[src/rtl/pc_register.sv]
// Program-counter stage: registers next_pc and sequences BOOT/RUN/HALT/FAULT.
// Optional PC_TRACE_EN adds a retired_count output counting PC loads.
module pc_register #(
    parameter int               WIDTH    = 32,
    parameter logic [WIDTH-1:0] RESET_PC = '0
) (
    input  logic             clk,
    input  logic             rst,
    input  logic [WIDTH-1:0] next_pc,
    input  logic             stall,
    input  logic             halt,
    input  logic             resume,
    output logic [WIDTH-1:0] pc,
    output logic [WIDTH-1:0] pc_plus4,
    output logic             fetch_valid,
    output logic             fault,
`ifdef PC_TRACE_EN
    output logic [31:0]      retired_count,
`endif
    output logic [1:0]       state
);

    localparam logic [1:0] S_BOOT  = 2'b00;
    localparam logic [1:0] S_RUN   = 2'b01;
    localparam logic [1:0] S_HALT  = 2'b10;
    localparam logic [1:0] S_FAULT = 2'b11;

    logic [1:0] st, st_nxt;
    logic       load;

    // RUN priority: halt, then stall, then misalignment, then load
    always_comb begin
        st_nxt = st;
        load   = 1'b0;
        case (st)
            S_BOOT: st_nxt = S_RUN;
            S_RUN: begin
                if (halt)                      st_nxt = S_HALT;
                else if (stall)                st_nxt = S_RUN;
                else if (next_pc[1:0] != 2'b00) st_nxt = S_FAULT;
                else                           load   = 1'b1;
            end
            S_HALT:  if (resume) st_nxt = S_RUN;
            default: st_nxt = S_FAULT;
        endcase
    end

    always_ff @(posedge clk or posedge rst) begin
        if (rst) begin
            st <= S_BOOT;
            pc <= RESET_PC;
        end else begin
            st <= st_nxt;
            if (load) pc <= next_pc;
        end
    end

`ifdef PC_TRACE_EN
    always_ff @(posedge clk or posedge rst) begin
        if (rst)       retired_count <= '0;
        else if (load) retired_count <= retired_count + 32'd1;
    end
`endif

    assign pc_plus4    = pc + WIDTH'(4);
    assign state       = st;
    assign fetch_valid = (st == S_RUN);
    assign fault       = (st == S_FAULT);

endmodule

[config.mk]
export PLATFORM = ihp-sg13g2
export DESIGN_NAME = pc_register
export DESIGN_NICKNAME = d
export VERILOG_FILES = /design/src/rtl/pc_register.sv
export SDC_FILE = /design/constraint.sdc
export NUM_CORES = 1
export LEC_CHECK = 0
export BUFFER_PORTS_ARGS = -buffer_cell sg13g2_buf_2
export CAP_MARGIN = 15
export CORE_UTILIZATION = 45
export DETAILED_ROUTE_END_ITERATION = 6
export PLACE_DENSITY = 0.79
export SYNTH_ARGS = -nofsm -noshare
export SYNTH_HDL_FRONTEND = slang
export SYNTH_SLANG_ARGS = --single-unit
[constraint.sdc]
create_clock -name clk -period 2 [get_ports clk]
set_clock_uncertainty 0.15 [all_clocks]
set_input_delay 0.4 -clock clk [delete_from_list [all_inputs] [get_ports clk]]
set_output_delay 0.4 -clock clk [all_outputs]
set_load 0.02 [all_outputs]
Word-level counts from Yosys, hierarchy flattened:

Index checks and enable logic that the tools add are counted.

* flip-flop bits (word level): 34

* add/sub/neg operators: 1
* equal/unequal tests: 5
* mux-type cells: 9
* reduce and logical (&&, ||, !) cells: 3

Operators with widths (count)
* $add 32x3->32 const B: 1
* $mux 2: 4
* $pmux 2 s3: 1
* $eq 2x2->1 const B: 2
* $mux 1: 4
* $ne 4x3->1 const B: 1
* $eq 2x1->1 const B: 1
* $logic_not 2->1: 1
* $ne 2x2->1 const B: 1
* $reduce_and 2->1: 1
* $reduce_bool 2->1: 1

Logic depth before layout (Yosys ltp):

Gate-level depths: netlist (run 1).

* word-level depth: 5
* mapped depth: 6
* mapped depth without buffers: 4

Worst setup path before layout (run 1):

No wires, ideal clock.

* path type: reg2out
* from: reg pc[3]
* to: out pc_plus4[28]
* arrival time: 1.154 ns
* path slack: 0.296 ns
* stages on the path, launching flop included: 7
* path buffers: 2
* cell sequence: dfrbpq_1 nand4_1 buf_2 or4_1 buf_4 nor4_2 xor2_1

* word-level cells in the longest chain between the ends: 1

Ends and longest elaborated chain
* start, declared: line 13 `output logic [WIDTH-1:0] pc,`
* start signal, assigned: line 54 `if (load) pc <= next_pc;`
* $add 32x3->32: line 65 `assign pc_plus4 = pc + WIDTH'(4);`
* end, declared: line 14 `output logic [WIDTH-1:0] pc_plus4,`

No other way between the ends.

Final worst setup path (run 1):

* from: reg pc[9]
* to: out pc_plus4[28]

Same word-level chain as after synthesis.

==> metrics.txt, run 1 <==
FF+latch count, synth 34; RSZ-0062 raised after global routing yes; setup violators final 0; Area contributors post-synth dfrbpq_1 (51%), mux2_1 (16%), xnor2_1 (9.3%), xor2_1 (3.5%), nand3_1 (3.0%); Synth top cells by count dfrbpq_1 (34), mux2_1 (29), xnor2_1 (21); FMAX 0.521 GHz; # hold bufs at CTS 0; slowest stage delay, CP 0.29 ns; Crit. End Element output port; clock sinks 34; post-synthesis net count 200; final worst slack 0.0822 ns; Ports 105; Mean Syn Cell Area 20.2 um2; Via density 5.09; Final Cycle Share a little over nine tenths; Synth warnings 1; count of cell types in the netlist 23; First-pass DRT Iterations 4; Final Hold Viols 0; WL Metal4 about 64 um; Top delay family on crit path simple AND/OR/NAND/NOR gates; DP Cell Count around 270; hold path depth 1; HP Class flop to flop; critical path's most frequent cell buf_2; Tmin final 1.92 ns; Reg-to-Reg End pc[2]; GP Congestion 0.556; pwr dens 580 nW/um2; max-fanout violation count 0; max_slew headroom 90.9%; antenna diode count 0; port buffer count 104; vias in the first global route 1,604; Mapped Cells 163; Worst EP required around 1.5 ns; layout net count roughly 340; largest net degree at the start of global routing 9; H-tree Lvls 3; slowest cell on the critical path or4_1; CTS clk-pin slew, worst paths 0.04 ns; Multi-input gate area ~1500 um2; R2R Setup Slk 0.72 ns; ANT nets after route 0; Synth-to-Final Area Change 39.9%; worst path arrival time around 1.4 ns; combined buffer and inverter count along the critical path 2; WS Path Type flop to output port; CORE AREA 7070 um2; MaxCap Viol Count 0; worst reg-to-reg path cell count 4; initial drt markers 65; mapped cell area between 3000 and 4000 um2; DR vias 1,553; antenna violations before repair 0; CP Cell Sequence nand4_1 -> buf_2 -> or4_1 -> nor4_2 -> xor2_1 -> buf_2; final WL 7700 um; worst-path maximum fanout 7; Place WS roughly 0.17 ns; Worst Hold Path EP pc[0]; TritonCTS Buffers 9; WL Metal2 4940 um; CTS root buf buf_4; fraction of layout cells with a size suffix above 1 45.6%; Metal3 WL post-DR 2700 um; Clock Tree Buf Depth 2; hold_ws 0.135 ns; worst hold start pc[0]; status finished clean; Design Power 2.67 mW; drt drc 0; # Taps 0; Die X 121 um; IR drop worst, VDD 6.23 mV; wire per inst between 20 and 30 um; Fillers 370; DIE AREA 14,500 um2; Seq/Total Area, Yosys 50.6%; Synth top area share 50.6%; initial core utilization 46.6%; FF/Latch Area 1690 um2; cell taking the most area after synthesis dfrbpq_1; CTS tree done; Least-Margin Pin Slew ~0.23 ns; fin cells roughly 310; GRT Total Usage 7.15%; worst r2r src state[0]; leak pwr 182 nW; GRT overflow 0; clock latency at the later pin of the worst-skew pair 0.21 ns; Die Ht 121 um; # rows 22; Post-DP HPWL between 6000 and 7000 um; most frequent cell after synthesis dfrbpq_1; Slew Viols, Final 0; Startpoint Class flop; Top FF cell, synth dfrbpq_1; first-pass GRT wire length around 11,000 um
flip-flops by register name (all words and copies together) (netlist names):
register  count
pc           32
state         2
cells by family after synthesis:
family | after synthesis | synth area share, %
buffers and inverters | 15 | 3.25
xor gates and xnor gates | 29 | 12.8
AOI/OAI and AO/OA | 1 | 0.275
muxes | 30 | 16.6
DFF | 34 | 50.6
and+or+nand+nor | 54 | 16.5
final cells by class:
cell class                 instances  share of cell area [%]
timing repair buffer             134                    25.7
clock inverter                     6                   0.709
inverter                           8                   0.945
sequential                        34                    36.7
multi-input combinational        114                    33.1
clock buffer                       9                    2.84
stage by stage:
step | cell area (um2) | util (%) | setup TNS, ns
4_1_cts | 4480 | 63.5 | 0
3_5_place_dp | 4270 | 60.4 | 0
2_1_floorplan | 3290 | - | 0
6_report | 4610 | 65.2 | 0
5_1_grt | 4610 | 65.2 | -0.0584
3_3_place_gp | 4270 | 60.4 | 0
worst reg2reg max path: cells and delay by family, from the launching register on:
family        cells  stage delay [ns]
buf+inv           1             0.23
flops             1             0.22
mux               1             0.19
simple gates      2             0.37
worst max path at each step:
stage | slack [ns] | cells after the start | to | from
3_3_place_gp | 0.20 | 5 | pc_plus4[30] | pc[13]
6_report | 0.08 | 6 | pc_plus4[28] | pc[9]
2_1_floorplan | 0.30 | 6 | pc_plus4[28] | pc[3]
3_5_place_dp | 0.17 | 5 | pc_plus4[28] | pc[11]
5_1_grt | -0.02 | 6 | pc_plus4[28] | pc[9]
4_1_cts | 0.01 | 5 | pc_plus4[28] | pc[8]
timing repair:
| action | in CTS | in global routing |
|---|---|---|
| setup endpoints to repair | 6 | 13 |
| gates resized for setup | 6 | 13 |
| pin swaps | 5 | 6 |
| cloned | 0 | 0 |
| setup buffers | 4 | 13 |
| hold endpoints to repair | 0 | 0 |
power by group:
group,switching [mW],internal (mW)
Clock,0.155,0.173
Sequential,0.181,1.24
Combinational,0.486,0.439
Total,0.823,1.85
cell usage in the layout (no fill, tap or decap), types with 8 or more instances in the layout:
cell      netlist  final
nand2_1         9      9
nand4_1         9      9
inv_1           8     14
dfrbpq_1       34     19
buf_2           3    108
xor2_1          8      8
xnor2_1        21     21
mux2_1         29     29
nand3_1        11     11
dfrbpq_2        0     15
buf_1           3     24
buf_4           1     11
per-layer routing:
metal	part of all wire (%)	vias to the layer above	global-route usage (%)
Metal2	64	667	20.8
Metal3	35	11	9.23
Metal4	0.83	0	0
Metal5	0	-	0
Metal1	-	875	-
Power figures use the tool's default switching activity.
==> inputs of run 2 (changes only) <==
--- a/config.mk
+++ b/config.mk
@@ -7,7 +7,9 @@
 export LEC_CHECK = 0
 export BUFFER_PORTS_ARGS = -buffer_cell sg13g2_buf_2
 export CAP_MARGIN = 15
+export CORE_MARGIN = 20
 export CORE_UTILIZATION = 45
+export CTS_BUF_LIST = sg13g2_buf_2 sg13g2_buf_4 sg13g2_buf_8
 export DETAILED_ROUTE_END_ITERATION = 6
 export PLACE_DENSITY = 0.79
 export SYNTH_ARGS = -nofsm -noshare
==> run 2 against run 1 <==
Compared with the run above:
- register-to-register slack worse by 0.05 ns
- via count is 7.0% higher
- die area is 8.5% higher
- non-clock buffer count is 4 higher
- sequential share of layout area is 0.41 points lower
- sequential power hardly changed
- global-route usage hardly changed
- critical path type unchanged
- critical endpoint is now pc_plus4[30]
==> metrics.txt, run 2 (synthesis gave the netlist of run 1 again) <==
setup violators final 0; Worst EP required between 1 and 1.5 ns; fin cells approximately 310; Least-Margin Pin Slew about 0.24 ns; TritonCTS Buffers 9; HP Class flop to flop; Via density 5.38; status finished clean; crit path launch pc[6]; Crit. End Element output port; Final Cycle Share 95.6%; H-tree Lvls 3; max_slew headroom 90.5%; worst r2r src state[0]; Clock Tree Buf Depth 2; max-fanout violation count 0; highest-count cells in the layout ignoring fill and taps buf_2 (106), mux2_1 (29), buf_1 (29); leak pwr 162 nW; # hold bufs at CTS 0; routing usage on Metal4 0%; worst reg-to-reg path cell count 4; MaxCap Viol Count 0; initial drt markers 110; Comb power frac 35.8%; port buffer count 104; pwr dens 581 nW/um2; DR vias 1,661; worst path arrival time between 1 and 1.5 ns; FMAX roughly 0.52 GHz; first-pass GRT wire length 12,300 um; antenna violations before repair 0; Die Ht 126 um; Startpoint Class flop; # rows 21; Tmin final ~1.9 ns; Post-DP HPWL 6570 um; clock sinks 34; initial core utilization between 40% and 50%; Setup TNS Final 0 ns; antenna diode count 0; layout net count between 300 and 400; flip-flop count of the largest register after layout 32; Seq pwr share 51.8%; final WL 8400 um; Die X roughly 130 um; Net Sw Power roughly 850 uW; R2R Setup Slk around 0.67 ns; First-pass DRT Iterations 4; GRT overflow 0; GR peak layer Metal2; CTS clk-pin slew, worst paths approximately 0.040 ns; drt drc 0; fin util a little under 70%; worst-path maximum fanout 7; DIE AREA approximately 16,000 um2; largest net degree at the start of global routing 9; GR Metal2 Demand/Resource ~17%; clock power share 12.5%; ANT nets after route 0; Ports between 100 and 150; WS Path Type flop to output port; DP Cell Count 270; CTS tree done; CTS root buf buf_4; Switching Fraction 31.6%; leading cell type in the layout, fill and taps excluded buf_2; Reg-to-Reg End pc[7]; Final Hold Viols 0; # Taps 0; GR Layer Usage Metal3 11.9%; fraction of layout cells with a size suffix above 1 45.3%; Slew Viols, Final 0; Synth-to-Final Area Change 41.5%; wire per inst approximately 27 um; CORE AREA 6740 um2; Biggest register pc; clock latency at the later pin of the worst-skew pair 0.22 ns; Setup crit end pc_plus4[30]; RSZ-0062 raised after global routing yes; Internal Pwr Total 1.85 mW; GRT Total Usage 7.12%; IR drop worst, VDD between 6 and 7 mV; vias in the first global route around 1,700; GP Congestion 0.607
run 2: cell count changes in the layout (fill, tap and decap cells not counted):
cell	delta
nor3_2	+1
nor2_2	+1
nor2_1	-1
buf_1	+5
buf_2	-2
nor3_1	-1
buf_8	+1
run 2: worst min-delay path by stage:
stage	from	to	slack (ns)	depth (start not counted)
2_1_floorplan	pc[0]	pc[0]	0.18	1
3_3_place_gp	pc[0]	pc[0]	0.13	1
3_5_place_dp	pc[0]	pc[0]	0.13	1
4_1_cts	pc[0]	pc[0]	0.14	1
5_1_grt	pc[1]	pc[1]	0.15	1
6_report	pc[0]	pc[0]	0.13	1
run 2: power groups by stage:
stage	combinational [mW]	sequential, mW	clock [mW]
final	0.969	1.40	0.338
after global routing	1.03	1.43	0.373
after global placement	0.907	1.41	0
after CTS	0.913	1.41	0.344
after detailed placement	0.906	1.42	0
after floorplan	0.385	1.49	0
run 2: through the flow:
stage          hold slack (ns)  area (um2)  total power [mW]  setup slack, ns
3_5_place_dp             0.127        4250              2.33            0.133
2_1_floorplan            0.176        3290              1.88            0.296
5_1_grt                  0.155        4660              2.83          -0.0405
3_3_place_gp             0.127        4250              2.32            0.173
6_report                 0.134        4660              2.71           0.0879
4_1_cts                  0.138        4490              2.67          0.00176
run 2: what timing repair did:
action | 4_1_cts | 5_1_grt
endpoints found under the setup margin | 17 | 20
setup buffers | 8 | 16
pin swaps | 4 | 8
cloned | 0 | 0
gates resized for setup | 1 | 19
run 2: per-layer routing:
metal | routed length [um] | part of all wire (%) | up-vias
Metal3 | 3940 | 47 | 13
Metal1 | - | - | 881
Metal2 | 4370 | 52 | 767
Metal5 | 0 | 0 | -
Metal4 | 85 | 1.0 | 0
run 2: area by class of cell:
cell class	count	area (um2)
fillers	331	2080
flip-flops and latches	34	1690
multi-input cells	114	1530
repair buffers	138	1220
clock buffers	9	131
inverters	8	43.5
clock inverters	6	32.7
run 2: critical path, stage by stage, from the launching register on:
cell,delay (ns)
dfrbpq_2,0.22
nand4_1,0.16
or4_1,0.33
nor4_2,0.17
xor2_1,0.14
buf_2,0.12
